===== src/rtl/vmul_pkg.sv =====
// Shared types for the pipelined SIMD vedic multiplier: opcodes, lane precisions
// and the payload that travels alongside each operation through the pipe.
package vmul_pkg;

  localparam int MAX_XLEN = 64;

  typedef enum logic [1:0] {
    OP_MUL    = 2'b00,
    OP_MULH   = 2'b01,
    OP_MULHU  = 2'b10,
    OP_MULHSU = 2'b11
  } opcode_e;

  typedef enum logic [1:0] {
    PREC_8  = 2'b00,
    PREC_16 = 2'b01,
    PREC_32 = 2'b10,
    PREC_64 = 2'b11
  } prec_e;

  function automatic int unsigned lane_width(prec_e prec);
    return 32'd8 << prec;
  endfunction

  typedef struct packed {
    logic [MAX_XLEN-1:0] a;
    logic [MAX_XLEN-1:0] b;
    opcode_e             op;
    prec_e               prec;
    logic                err;
  } payload_t;

endpackage


===== src/rtl/vedic_mul8.sv =====
// Unsigned 8x8 -> 16 Urdhva Tiryakbhyam cell: vertical/crosswise column sums,
// then one weighted accumulation resolves the column carries.
module vedic_mul8 (
  input  logic [7:0]  a,
  input  logic [7:0]  b,
  output logic [15:0] p
);

  logic [3:0] col [15];

  always_comb begin
    // NOTE: every element gets a default before the accumulation loop so no latch is inferred.
    for (int k = 0; k < 15; k++) col[k] = '0;
    // NOTE: blocking assignments here on purpose; each partial sum must see the one before it.
    for (int i = 0; i < 8; i++)
      for (int j = 0; j < 8; j++)
        col[i+j] = col[i+j] + {3'b000, a[i] & b[j]};
    p = '0;
    for (int k = 0; k < 15; k++)
      p = p + ({12'h000, col[k]} << k);
  end

endmodule


===== src/rtl/vmul_pipe_param.sv =====
// Parametrised pipelined SIMD multiplier (8/16/32/64-bit lanes) with valid/ready
// handshake; a single global stall freezes every stage while the output is blocked.
module vmul_pipe_param #(
  parameter int XLEN        = 32,
  parameter int PIPE_STAGES = 3
) (
  input  logic            clk,
  input  logic            rst,
  input  logic            in_valid,
  output logic            in_ready,
  input  logic [XLEN-1:0] operand_a,
  input  logic [XLEN-1:0] operand_b,
  input  logic [1:0]      opcode,
  input  logic [1:0]      precision,
  output logic            out_valid,
  input  logic            out_ready,
  output logic [XLEN-1:0] mul_out,
  output logic            out_err
);

  import vmul_pkg::*;

  localparam int NB    = XLEN / 8;
  localparam int NCELL = NB * NB;
  localparam int LAST  = PIPE_STAGES;

  logic                  stall;
  logic [LAST:1]         vld_q;
  payload_t              in_pay;
  payload_t              pay_q [1:LAST-1];
  payload_t              pay_src;
  logic [15:0]           cell_pp [NCELL];
  logic [15:0]           pp_src  [NCELL];
  logic [3:0][XLEN-1:0]  res_p;
  logic [XLEN-1:0]       res_sel;
  logic                  unused_pay;

  assign stall     = out_valid & ~out_ready;
  assign in_ready  = ~stall;
  assign out_valid = vld_q[LAST];

  always_comb begin
    in_pay      = '0;
    in_pay.a    = MAX_XLEN'(operand_a);
    in_pay.b    = MAX_XLEN'(operand_b);
    in_pay.op   = opcode_e'(opcode);
    in_pay.prec = prec_e'(precision);
    in_pay.err  = (XLEN == 32) && (prec_e'(precision) == PREC_64);
  end

  always_ff @(posedge clk or negedge rst) begin
    if (!rst)        vld_q <= '0;
    else if (!stall) vld_q <= {vld_q[LAST-1:1], in_valid};
  end

  // NOTE: datapath registers carry no reset; the valid bits alone say whether their contents mean anything.
  always_ff @(posedge clk) begin
    if (!stall) begin
      if (in_valid) pay_q[1] <= in_pay;
      for (int k = 2; k < LAST; k++)
        if (vld_q[k-1]) pay_q[k] <= pay_q[k-1];
    end
  end

  assign pay_src = pay_q[LAST-1];
  // Upper operand bits stay zero when XLEN is narrower than the payload.
  assign unused_pay = ^{pay_src.a, pay_src.b};

  // Every byte of a against every byte of b; each lane mode picks its own cells.
  for (genvar gi = 0; gi < NB; gi++) begin : g_row
    for (genvar gj = 0; gj < NB; gj++) begin : g_col
      vedic_mul8 u_cell (
        .a (pay_q[1].a[8*gi +: 8]),
        .b (pay_q[1].b[8*gj +: 8]),
        .p (cell_pp[gi*NB + gj])
      );
    end
  end

  if (LAST == 2) begin : g_no_mid
    assign pp_src = cell_pp;
  end else begin : g_mid
    logic [15:0] pp_q [2:LAST-1][NCELL];

    always_ff @(posedge clk) begin
      if (!stall) begin
        if (vld_q[1]) pp_q[2] <= cell_pp;
        for (int k = 3; k < LAST; k++)
          if (vld_q[k-1]) pp_q[k] <= pp_q[k-1];
      end
    end

    assign pp_src = pp_q[LAST-1];
  end

  for (genvar gp = 0; gp < 4; gp++) begin : g_prec
    localparam int W = lane_width(prec_e'(gp));
    if (W > XLEN) begin : g_illegal
      assign res_p[gp] = '0;
    end else begin : g_legal
      for (genvar gl = 0; gl < XLEN / W; gl++) begin : g_lane
        localparam int LB = W / 8;
        localparam int LO = gl * LB;
        logic [2*W-1:0] prod;
        logic [W-1:0]   a_l;
        logic [W-1:0]   b_l;
        logic [W-1:0]   hi;

        assign a_l = pay_src.a[gl*W +: W];
        assign b_l = pay_src.b[gl*W +: W];

        // Only cells inside this lane contribute, so no carry crosses lanes.
        always_comb begin
          prod = '0;
          for (int i = 0; i < LB; i++)
            for (int j = 0; j < LB; j++)
              prod = prod + ((2*W)'(pp_src[(LO+i)*NB + LO + j]) << (8*(i+j)));
          hi = prod[2*W-1:W];
          if (pay_src.op == OP_MULH)
            hi = hi - ({W{a_l[W-1]}} & b_l) - ({W{b_l[W-1]}} & a_l);
          else if (pay_src.op == OP_MULHSU)
            hi = hi - ({W{a_l[W-1]}} & b_l);
        end

        assign res_p[gp][gl*W +: W] = (pay_src.op == OP_MUL) ? prod[W-1:0] : hi;
      end
    end
  end

  assign res_sel = res_p[pay_src.prec];

  always_ff @(posedge clk or negedge rst) begin
    if (!rst) begin
      mul_out <= '0;
      out_err <= 1'b0;
    end else if (!stall && vld_q[LAST-1]) begin
      mul_out <= pay_src.err ? '0 : res_sel;
      out_err <= pay_src.err;
    end
  end

endmodule


===== config.mk =====
export PLATFORM = ihp-sg13g2
export DESIGN_NAME = vmul_pipe_param
export DESIGN_NICKNAME = d
export VERILOG_FILES = /design/src/rtl/vmul_pkg.sv /design/src/rtl/vedic_mul8.sv /design/src/rtl/vmul_pipe_param.sv
export SDC_FILE = /design/constraint.sdc
export NUM_CORES = 2
export LEC_CHECK = 0
export BUFFER_PORTS_ARGS = -buffer_cell sg13g2_buf_2
export CAP_MARGIN = 20
export CORE_MARGIN = 20
export CORE_UTILIZATION = 30
export DETAILED_ROUTE_END_ITERATION = 10
export PLACE_DENSITY_LB_ADDON = 0.15
export SYNTH_ARGS = -nofsm -noshare
export SYNTH_HDL_FRONTEND = slang
export SYNTH_SLANG_ARGS = --single-unit

===== constraint.sdc =====
create_clock -name clk -period 13.49 [get_ports clk]
set_clock_uncertainty 0.05 [all_clocks]
set_input_delay 1.349 -clock clk [delete_from_list [all_inputs] [get_ports clk]]
set_output_delay 1.349 -clock clk [all_outputs]
set_load 0.03 [all_outputs]

===== ihp-sg13g2_excerpts/config.mk =====
# Excerpt of ihp-sg13g2/config.mk
# The design's config.mk overrides what is set with ?=.
export DONT_USE_CELLS += \
sg13g2_lgcp_1 \
sg13g2_sighold \
sg13g2_slgcp_1 \
sg13g2_dfrbp_2
export IO_PLACER_V ?= Metal2
export IO_PLACER_H ?= Metal3
export CORE_MARGIN ?= 17.5
export PLACE_DENSITY ?= 0.65
export MIN_ROUTING_LAYER    ?= Metal2
export MAX_ROUTING_LAYER    ?= Metal5

===== ihp-sg13g2_excerpts/tech.lef =====
# Excerpt of ihp-sg13g2/lef/sg13g2_tech.lef
LAYER Metal2
  TYPE ROUTING ;
  DIRECTION VERTICAL ;
  PITCH 0.48 ;
  WIDTH 0.20 ;
END Metal2
LAYER Metal3
  TYPE ROUTING ;
  DIRECTION HORIZONTAL ;
  PITCH 0.42 ;
  WIDTH 0.20 ;
END Metal3
LAYER Metal4
  TYPE ROUTING ;
  DIRECTION VERTICAL ;
  PITCH 0.48 ;
  WIDTH 0.20 ;
END Metal4
LAYER Metal5
  TYPE ROUTING ;
  DIRECTION HORIZONTAL ;
  PITCH 0.42 ;
  WIDTH 0.20 ;
END Metal5
# Excerpt of ihp-sg13g2/lef/sg13g2_stdcell.lef
SITE CoreSite
  CLASS CORE ;
  SIZE 0.48 BY 3.78 ;
END CoreSite

===== ihp-sg13g2_excerpts/setRC.tcl =====
# Excerpt of ihp-sg13g2/setRC.tcl
# Resistance in kohm and capacitance in pF, per um of wire. Final timing uses extracted values instead.
set_layer_rc -layer Metal2 -resistance 2.53519E-03 -capacitance 1.69121E-04
set_layer_rc -layer Metal3 -resistance 1.54329E-03 -capacitance 1.82832E-04
set_layer_rc -layer Metal4 -resistance 6.31424E-04 -capacitance 1.66454E-04
set_layer_rc -layer Metal5 -resistance 6.84051E-04 -capacitance 8.57431E-05
set_wire_rc -signal -resistance 2.07259E-03 -capacitance 1.73072E-04
set_wire_rc -clock -resistance 2.48603E-03 -capacitance 1.44812E-04

===== ihp-sg13g2_excerpts/cells.lib =====
/* Parts of the Liberty data used for synthesis and timing (excerpt, values as in the source). It
   holds, for a selection of cell families, the type with the most instances after synthesis. It
   also covers part of the worst setup path after layout. Some of that path's arcs have their delay
   table, with only the index points near the path's slews and loads. Where several tables fit an
   arc's edges, the slowest sets its delay; tables that set no delay on this path are left out.
   Further tables are examples, with their first few index points only. Other cells, attributes and
   tables are omitted. */
/* ihp-sg13g2/lib/sg13g2_stdcell_typ_1p20V_25C.lib */
library (sg13g2_stdcell_typ_1p20V_25C) {
  delay_model : table_lookup;
  capacitive_load_unit (1,pf);
  leakage_power_unit : "1pW";
  time_unit : "1ns";
  voltage_unit : "1V";
  nom_temperature : 25;
  nom_voltage : 1.2;
  operating_conditions (sg13g2_stdcell_typ_1p20V_25C) {
    process : 1;
    temperature : 25;
    voltage : 1.2;
  }
  power_lut_template (POWER_7x7ds1) {
    variable_1 : input_transition_time;
    variable_2 : total_output_net_capacitance;
  }
  lu_table_template (TIMING_DELAY_7x7ds1) {
    variable_1 : input_net_transition;
    variable_2 : total_output_net_capacitance;
  }
  cell (sg13g2_a221oi_1) {
    area : 14.5152;
    pin (Y) {
      direction : "output";
      function : "!((A1*A2)+(B1*B2)+C1)";
      max_capacitance : 0.3;
      timing () {
        related_pin : "A1";
        timing_sense : negative_unate;
        timing_type : combinational;
        when : "(A2 * B1 * !B2 * !C1)";
        cell_rise (TIMING_DELAY_7x7ds1) {
          index_1 ("0.0966, 0.174");
          index_2 ("0.001, 0.0234, 0.039");
          values ( \
            "0.135137, 0.3378, 0.475713", \
            "0.154811, 0.360753, 0.498959" \
          );
        }
      }
    }
    pin (A1) {
      direction : "input";
      capacitance : 0.00296655;
    }
    pin (A2) {
      direction : "input";
      capacitance : 0.00300247;
    }
    pin (B1) {
      direction : "input";
      capacitance : 0.00292453;
    }
    pin (B2) {
      direction : "input";
      capacitance : 0.00302059;
    }
    pin (C1) {
      direction : "input";
      capacitance : 0.0028559;
    }
  }
  cell (sg13g2_and4_1) {
    area : 14.5152;
    pin (X) {
      direction : "output";
      function : "(A*B*C*D)";
      max_capacitance : 0.3;
      timing () {
        related_pin : "D";
        timing_sense : positive_unate;
        timing_type : combinational;
        cell_rise (TIMING_DELAY_7x7ds1) {
          index_1 ("0.0186, 0.0966");
          index_2 ("0.001, 0.0234");
          values ( \
            "0.139669, 0.222515", \
            "0.167619, 0.250848" \
          );
        }
      }
    }
    pin (A) {
      direction : "input";
      capacitance : 0.00236977;
    }
    pin (B) {
      direction : "input";
      capacitance : 0.00249579;
    }
    pin (C) {
      direction : "input";
      capacitance : 0.00249119;
    }
    pin (D) {
      direction : "input";
      capacitance : 0.00249915;
    }
  }
  cell (sg13g2_buf_1) {
    area : 7.2576;
    cell_leakage_power : 110.317;
    pin (X) {
      direction : "output";
      function : "A";
      max_capacitance : 0.3;
    }
    pin (A) {
      direction : "input";
      capacitance : 0.00226339;
    }
  }
  cell (sg13g2_nand2_1) {
    area : 7.2576;
    cell_leakage_power : 81.2456;
    pin (Y) {
      direction : "output";
      function : "!(A*B)";
      max_capacitance : 0.3;
    }
    pin (A) {
      direction : "input";
      capacitance : 0.00288593;
    }
    pin (B) {
      direction : "input";
      capacitance : 0.00297812;
    }
  }
  cell (sg13g2_nor4_2) {
    area : 21.7728;
    pin (Y) {
      direction : "output";
      function : "!(A+B+C+D)";
      max_capacitance : 0.6;
      timing () {
        related_pin : "A";
        timing_sense : negative_unate;
        timing_type : combinational;
        cell_fall (TIMING_DELAY_7x7ds1) {
          index_1 ("0.174, 0.3294, 0.6408");
          index_2 ("0.001, 0.0468");
          values ( \
            "0.0820734, 0.169756", \
            "0.110979, 0.227688", \
            "0.150344, 0.312697" \
          );
        }
      }
    }
    pin (A) {
      direction : "input";
      capacitance : 0.00575888;
    }
    pin (B) {
      direction : "input";
      capacitance : 0.00571716;
    }
    pin (C) {
      direction : "input";
      capacitance : 0.00567206;
    }
    pin (D) {
      direction : "input";
      capacitance : 0.00553397;
    }
  }
  cell (sg13g2_o21ai_1) {
    area : 9.072;
    pin (Y) {
      direction : "output";
      function : "!((A1+A2)*B1)";
      max_capacitance : 0.3;
      timing () {
        related_pin : "A2";
        timing_sense : negative_unate;
        timing_type : combinational;
        cell_rise (TIMING_DELAY_7x7ds1) {
          index_1 ("0.0186, 0.0966");
          index_2 ("0.001, 0.0234");
          values ( \
            "0.0584838, 0.216364", \
            "0.0878974, 0.251992" \
          );
        }
      }
    }
    pin (A1) {
      direction : "input";
      capacitance : 0.00337155;
    }
    pin (A2) {
      direction : "input";
      capacitance : 0.0033406;
    }
    pin (B1) {
      direction : "input";
      capacitance : 0.00320963;
    }
  }
  cell (sg13g2_or3_1) {
    area : 12.7008;
    pin (X) {
      direction : "output";
      function : "(A+B+C)";
      max_capacitance : 0.3;
      timing () {
        related_pin : "C";
        timing_sense : positive_unate;
        timing_type : combinational;
        cell_rise (TIMING_DELAY_7x7ds1) {
          index_1 ("0.0966, 0.174");
          index_2 ("0.001, 0.0234");
          values ( \
            "0.0926472, 0.159668", \
            "0.11542, 0.183625" \
          );
        }
      }
    }
    pin (A) {
      direction : "input";
      capacitance : 0.00259423;
    }
    pin (B) {
      direction : "input";
      capacitance : 0.00252763;
    }
    pin (C) {
      direction : "input";
      capacitance : 0.00240308;
    }
  }
  cell (sg13g2_xnor2_1) {
    area : 14.5152;
    cell_leakage_power : 194.767;
    pin (Y) {
      direction : "output";
      function : "!(A^B)";
      max_capacitance : 0.3;
      internal_power () {
        related_pin : "B";
        rise_power (POWER_7x7ds1) {
          index_1 ("0.0186, 0.0966, 0.174");
          index_2 ("0.001, 0.0234, 0.039");
          values ( \
            "0.00795466, 0.0079216, 0.00774113", \
            "0.00761747, 0.00777512, 0.00773681", \
            "0.00762305, 0.00778906, 0.00773407" \
          );
        }
      }
    }
    pin (A) {
      direction : "input";
      capacitance : 0.00562179;
    }
    pin (B) {
      direction : "input";
      capacitance : 0.00508831;
    }
  }
}

-- Word level (Yosys, flattened, before mapping)
Memories as Yosys holds them, arrays and structs flattened.
Cells that the tools add are included.
- register bits: 36
- RAM bits: 522
- input bits: 72
- output and inout bits: 35
- logic and storage cells: 2126
- memories kept: 2
- memories (memory ; depth ; bits a word ; rd ports ; clocked after memory_dff ; write ports ; RTL line ; RTL):
    pay_q ; 2 ; 133 ; 2 ; 0 ; 2 ; vmul_pipe_param.sv:30 ; payload_t pay_q [1:LAST-1];
    g_mid.pp_q ; 1 ; 256 ; 1 ; 0 ; 1 ; vmul_pipe_param.sv:83 ; logic [15:0] pp_q [2:LAST-1][NCELL];
- add/sub/neg operators: 1043
- magnitude comparators: 1
- equality and inequality tests: 3
- muxes and demuxes: 30
- bitwise operators: 1041
- reductions and logical operators: 3
- operator list (cell ; number):
    4-bit by 1-bit adder with 4-bit output ; 576
    1-bit AND ; 1025
    16-bit by 15-bit adder with 16-bit output ; 32
    16-bit adder ; 32
    1-bit by 1-bit adder with 2-bit output ; 208
    16-bit by 10-bit adder with 16-bit output ; 16
    16-bit by 11-bit adder with 16-bit output ; 16
    16-bit by 12-bit adder with 16-bit output ; 16
    16-bit by 13-bit adder with 16-bit output ; 16
    16-bit by 14-bit adder with 16-bit output ; 16
    16-bit by 6-bit adder with 16-bit output ; 16
    16-bit by 7-bit adder with 16-bit output ; 16
    16-bit by 8-bit adder with 16-bit output ; 16
    16-bit by 9-bit adder with 16-bit output ; 16
    32-bit 2-to-1 mux ; 5
    1-bit by 5-bit adder with 6-bit output ; 16
    16-bit 2-to-1 mux ; 6
    8-bit 2-to-1 mux ; 12
    16-bit by 24-bit adder with 25-bit output ; 3
    26-bit by 32-bit adder with 32-bit output ; 2
    60-bit by 64-bit adder with 64-bit output ; 1
    16-bit AND ; 4
    32-bit AND ; 2
    8-bit AND ; 8
    26 further kinds ; 45

-- Longest topological paths before layout
An unclocked memory read counts as a cell.
- depth in word-level cells: 23
- mapped depth: 76
- mapped depth without buffers: 52

-- By module
From an unflattened synthesis, not the netlist that was laid out.
- cells, all modules: 15205
- area total of the unflattened synthesis: 175897.9 sq um
- by module, submodules not included (module ; instances ; cells an instance ; area an instance (sq um) ; sequential area each (sq um)):
    vedic_mul8 ; 16 ; 540 ; 5669.5 ; 0.0
    vmul_pipe_param ; 1 ; 6565 ; 85186.3 ; 21065.2

-- Worst setup path before layout
No wires, ideal clock.
- kind: reg2reg
- from: mem g_mid.pp_q[2][189] (netlist name)
- to: reg mul_out[30]
- library setup time: 0.127 ns
- arrival time: 7.746 ns
- required time: 13.313 ns
- slack: 5.567 ns
- cell stages (with the launch flop): 72
- buffers on the path: 19
- period minus slack after synthesis: 7.923 ns
- cells stage by stage: dfrbpq_1 -> buf_8 -> or2_1 -> buf_1 -> a221oi_1 -> xor2_1 -> xnor2_1 -> buf_4 -> or4_1 -> buf_4 -> nor3_1 -> a221oi_1 -> buf_4 -> a21o_1 -> a221oi_1 -> nand2_1 -> buf_4 -> xnor2_1 -> [36 not listed] -> a21oi_2 -> o21ai_1 -> a21oi_2 -> buf_8 -> a221oi_1 -> buf_2 -> nand2_2 -> a21o_1 -> a221oi_1 -> nand3b_1 -> nand3_1 -> buf_4 -> o21ai_1 -> or3_1 -> and4_1 -> o21ai_1 -> xnor2_1 -> o21ai_1
- word-level cells in the longest chain between the ends: 20
- elaborated cells on any way between the ends: 21
- classes of those cells: add/sub (14); mux (6); memory (1)
- ends and longest elaborated chain (element ; RTL line ; RTL):
    from (decl) ; vmul_pipe_param.sv:83 ;
    memory read 1 x 256 bit * ; - ;
    41-bit by 24-bit adder with 42-bit output * ; vmul_pipe_param.sv:117 ; prod = prod + ((2*W)'(pp_src[(LO+i)*NB + LO + j]) << (8*(i+j)));
    42-bit by 32-bit adder with 43-bit output * ; vmul_pipe_param.sv:117 ;
    43-bit by 40-bit adder with 44-bit output * ; vmul_pipe_param.sv:117 ;
    44-bit by 48-bit adder with 49-bit output * ; vmul_pipe_param.sv:117 ;
    49-bit by 32-bit adder with 50-bit output * ; vmul_pipe_param.sv:117 ;
    50-bit by 40-bit adder with 51-bit output * ; vmul_pipe_param.sv:117 ;
    51-bit by 48-bit adder with 52-bit output * ; vmul_pipe_param.sv:117 ;
    [4 not listed] ; - ;
    60-bit by 64-bit adder with 64-bit output * ; vmul_pipe_param.sv:117 ;
    32-bit subtractor ; vmul_pipe_param.sv:120, vmul_pipe_param.sv:122 ;
    32-bit subtractor or 32-bit 2-to-1 mux (tied branches) ; vmul_pipe_param.sv:120, vmul_pipe_param.sv:121 ;
    32-bit 2-to-1 mux ; vmul_pipe_param.sv:119 ; if (pay_src.op == OP_MULH)
    32-bit 2-to-1 mux * ; vmul_pipe_param.sv:125 ; assign res_p[gp][gl*W +: W] = (pay_src.op == OP_MUL) ? prod[W-1:0] : hi;
    32-bit binary-select mux with 2-bit select * ; vmul_pipe_param.sv:130 ; assign res_sel = res_p[pay_src.prec];
    32-bit 2-to-1 mux (implied by the code) * ; vmul_pipe_param.sv:130 ;
    32-bit 2-to-1 mux * ; vmul_pipe_param.sv:137 ; mul_out <= pay_src.err ? '0 : res_sel;
    to (signal assigned) ; vmul_pipe_param.sv:137 ;
    to (decl) ; vmul_pipe_param.sv:17 ; output logic [XLEN-1:0] mul_out,
Every way passes the cells marked *; elsewhere a longest branch is shown, timed or not. The select of a mux whose other input is x is not followed.
A chain may end at the register's enable or synchronous reset.

-- Final worst setup path
- from: mem g_mid.pp_q[2][186] (netlist name)
- to: reg mul_out[30]
Same word-level chain as after synthesis.

-- Use of the excerpt's cells after synthesis
- cells by type (cell type ; number ; area of all instances (sq um)):
    nand2_1 ; 2226 ; 16155.4
    xnor2_1 ; 1698 ; 24646.8
    buf_1 ; 1499 ; 10879.1
    o21ai_1 ; 1280 ; 11612.2
    a221oi_1 ; 273 ; 3962.6
    and4_1 ; 41 ; 595.1
    or3_1 ; 35 ; 444.5
    nor4_2 ; 10 ; 217.7
    other types (35) ; 6349 ; 80654.7
    total ; 13411 ; 149168.2

-- Slew, load and delay along the final worst setup path
Loads are pin plus wire capacitance. Wire resistance can move a delay away from a plain table lookup.
- kind: reg2reg
- launch clock arrival: 0.3555 ns
- arc by arc (cell type ; arc ; edge in and out ; wire delay to the input (ns) ; input transition (ns) ; load (pF) ; arc delay (ns)):
    dfrbpq_1 ; CLK -> Q ; rise -> rise ; 0.0000 ; 0.0276 ; 0.0204 ; 0.2171
    buf_1 ; A -> X ; rise -> rise ; 0.0001 ; 0.0900 ; 0.0325 ; 0.1715
    o21ai_1 ; A1 -> Y ; rise -> fall ; 0.0005 ; 0.1381 ; 0.0195 ; 0.1732
    a221oi_1 ; A1 -> Y ; fall -> rise ; 0.0002 ; 0.1469 ; 0.0071 ; 0.2037
    xnor2_1 ; B -> Y ; rise -> rise ; 0.0001 ; 0.1534 ; 0.0183 ; 0.2062
    xnor2_1 ; A -> Y ; rise -> rise ; 0.0003 ; 0.1879 ; 0.0363 ; 0.3262
    nor4_2 ; A -> Y ; rise -> fall ; 0.0004 ; 0.3366 ; 0.0049 ; 0.1220
    a221oi_1 ; A2 -> Y ; fall -> rise ; 0.0000 ; 0.0837 ; 0.0579 ; 0.6466
    buf_1 ; A -> X ; rise -> rise ; 0.0032 ; 0.7631 ; 0.0312 ; 0.2833
    buf_1 ; A -> X ; rise -> rise ; 0.0004 ; 0.1379 ; 0.0381 ; 0.2013
    nand2b_1 ; A_N -> Y ; rise -> rise ; 0.0003 ; 0.1608 ; 0.0384 ; 0.2111
    a22oi_1 ; B1 -> Y ; rise -> fall ; 0.0002 ; 0.1740 ; 0.0197 ; 0.1811
    [31 not listed] ; - ; - ; - ; - ; - ; -
    a221oi_1 ; B2 -> Y ; fall -> rise ; 0.0004 ; 0.1296 ; 0.0147 ; 0.2696
    nand2_2 ; B -> Y ; rise -> fall ; 0.0002 ; 0.2443 ; 0.0092 ; 0.1046
    a21o_1 ; A2 -> X ; fall -> fall ; 0.0001 ; 0.0632 ; 0.0079 ; 0.1385
    a221oi_1 ; B1 -> Y ; fall -> rise ; 0.0001 ; 0.0438 ; 0.0089 ; 0.1753
    nand3b_1 ; A_N -> Y ; rise -> rise ; 0.0001 ; 0.1740 ; 0.0048 ; 0.1207
    nand3_1 ; A -> Y ; rise -> fall ; 0.0000 ; 0.0589 ; 0.0356 ; 0.2716
    o21ai_1 ; A1 -> Y ; fall -> rise ; 0.0009 ; 0.3062 ; 0.0077 ; 0.1935
    or3_1 ; C -> X ; rise -> rise ; 0.0001 ; 0.1364 ; 0.0089 ; 0.1283
    and4_1 ; D -> X ; rise -> rise ; 0.0001 ; 0.0530 ; 0.0051 ; 0.1673
    o21ai_1 ; A2 -> Y ; rise -> fall ; 0.0000 ; 0.0493 ; 0.0061 ; 0.0708
    xnor2_1 ; B -> Y ; fall -> fall ; 0.0001 ; 0.0627 ; 0.0037 ; 0.1011
    o21ai_1 ; A2 -> Y ; fall -> rise ; 0.0000 ; 0.0457 ; 0.0020 ; 0.0757
- arrival time: 10.3538 ns
- required time: 13.6896 ns
- slack: 3.3358 ns

==> out/results.ini <==
[clock_tree]
cts_buffers=64
clock_latency_ns=0.37
postCtsSetupBuffers=0
clkSinkCount=430
clockRootBuffer=buf_16
cts_tree=done
cts_hold_buf=0
clk_path_buf_depth=3
clk_pin_slew_ns=0.03
cts.repair.resized=0
cts_max_level=3

[global_route]
grt_pass1_wl_mm=651.5
grt_max_degree=9
grt_pass1_vias=82350
grt_overflow=0
antenna_found_initial=13
grt_usage=0.1040

[floorplanning]
nWellTaps=0
die-area_um2=555300
start_util=0.3027
die_y_um=745.2
rows=185
num_io_pins=107
die_x_um=745.2
core_area_um2=492800

[outcome]
outcome=complete, but fails checks
violations=max-fanout violations

[worst_setup_path]
critPathLaunch=g_mid.pp_q[2][186]
startpoint_type=flop
crit_path_top_delay_cell=a221oi_1
endpoint=mul_out[30]
reg2reg_slack_ns=3.34
reg2reg_depth=54
r2r_end=mul_out[30]
cp_slowest_stage_delay_ns=0.65
path_class=reg -> reg
path_max_fanout=8
crit_top_cell=o21ai_1
required_ns=13.69
arrival_ns=10.35
r2r_start=g_mid.pp_q[2][186]
crit_path_end_kind=flop

[finish]
drive_above_1_share=0.01821
nets=13080
mostFrequentLayoutCells=nand2_1, xnor2_1, o21ai_1
fillers=34610
area_growth_pct=-0.8977
final_common_cell=nand2_1

[timing]
drv_fanout=2
worst_slew_pin_slew_ns=0.7725
fin_crit_sh=0.7527
fmax_mhz=98.48
slew_headroom=0.6919
setup_viol=0
hold_viol_final=0
period_minus_slack_ns=10.15
rsz0062_at_grt=false
slew_viol_final=0
setup_tns_ns=0

[logic_synthesis]
ys_types=43
ys_warn_count=1
synth_ff_type=dfrbpq_1
ys_ff_latch=430
synth_cells=13410
synth.area.top_cells=xnor2_1, dfrbpq_1, nand2_1, o21ai_1, buf_1
avgSynthCellArea_um2=11.12
synth_area_um2=149200
yosysTopAreaCell=xnor2_1
synth.top_cell.area_share=0.1652
seq_area_frac_synth=0.1412

[placement]
gp_congestion=0.5046
port_buffers=106
dp_hpwl_mm=399.2

[routing]
drt-total-wl_mm=465.1
viasPerCell=6.505
drtIter0Drc=4984
vias=84700
firstDrtPassIters=5
route.antenna.remaining_nets=0
drc=0
wl_per_cell_um=35.73

[job]
cap_viol_max_count=0

[hold_path]
min_path_type=reg -> reg

==> stage by stage <==
stage	cells	hold slack (ns)	util	instance area, um2	setup slack (ns)
2_1_floorplan	13800	0.2117	-	152000	5.567
3_3_place_gp	12950	0.2242	0.2939	144800	3.470
3_5_place_dp	12950	0.2288	0.2939	144800	3.437
4_1_cts	13020	0.2367	0.3000	147800	3.557
5_1_grt	13020	0.2480	0.3000	147800	2.384
6_report	13020	0.2295	0.3000	147800	3.336
==> sequential cells by signal, indices dropped and copies added, names as in the netlist <==
name        flops
g_mid.pp_q    256
pay_q         138
mul_out        32
vld_q           3
out_err         1
==> cell usage after synthesis, types with 10 or more instances <==
| cell | number |
|---|---|
| nand3b_1 | 42 |
| nand2b_1 | 334 |
| nand3_1 | 259 |
| nor4_1 | 83 |
| dfrbpq_1 | 430 |
| and2_1 | 401 |
| buf_1 | 1499 |
| inv_1 | 389 |
| nand2_1 | 2226 |
| and3_1 | 61 |
| buf_8 | 24 |
| a21oi_1 | 793 |
| mux2_1 | 254 |
| a21o_1 | 364 |
| a21oi_2 | 19 |
| nor2_1 | 909 |
| a221oi_1 | 273 |
| xor2_1 | 538 |
| or4_1 | 24 |
| buf_2 | 148 |
| buf_4 | 64 |
| nand4_1 | 90 |
| nor4_2 | 10 |
| and4_1 | 41 |
| xnor2_1 | 1698 |
| or3_1 | 35 |
| nor2b_1 | 241 |
| nor3_1 | 322 |
| o21ai_1 | 1280 |
| or2_1 | 257 |
| a22oi_1 | 262 |
==> how the worst min path moves through the flow <==
stage / slack (ns) / to / cells past startpoint / start
floorplan: 0.21 / pay_q[1][0] / 2 / pay_q[1][0]
global placement: 0.22 / g_mid.pp_q[2][254] / 2 / g_mid.pp_q[2][254]
detailed placement: 0.23 / g_mid.pp_q[2][254] / 2 / g_mid.pp_q[2][254]
CTS: 0.24 / g_mid.pp_q[2][254] / 2 / g_mid.pp_q[2][254]
global route: 0.25 / g_mid.pp_q[2][69] / 2 / g_mid.pp_q[2][69]
finish: 0.23 / g_mid.pp_q[2][254] / 2 / g_mid.pp_q[2][254]
==> layout make-up <==
cell class	count	area [um2]	area share
flip-flops and latches	430	21070	0.1425
repair buffers	877	6559	0.04437
multi-input cells	10850	112200	0.7589
tie cells	394	2859	0.01934
clock buffers	65	2948	0.01994
clock inverters	5	36.29	0.0002455
diodes	5	27.22	0.0001841
inverters	393	2146	0.01452
==> cell families after synthesis <==
family,share of synthesized area
AND/OR/NAND/NOR,0.2970
XOR/XNOR,0.2176
multiplexers,0.03256
flip-flops,0.1412
AO/OA/AOI/OAI,0.2049
other,0.00004865
buffers and inverters,0.1066
==> worst max-delay path: cells and delay by family, from the launching register on <==
family | cells | cell delay [ns]
simple gates | 11 | 1.64
xor+xnor | 4 | 0.94
flops | 1 | 0.22
buf+inv | 3 | 0.65
compound gates | 33 | 5.91
mux | 3 | 0.62
==> per-layer routing <==
layer   up-vias  share of wire  global-route usage  wire (um)
Metal5        -         0.0016           0.0002830        764
Metal4       58          0.043            0.004926      20220
Metal3     2040           0.51              0.1945     235700
Metal2    39680           0.45              0.2176     208400
Metal1    42920              -                   -          -
Power is left out: the tool's default activity adds up to more than one toggle a clock period on the data nets, which glitch-free logic cannot reach.
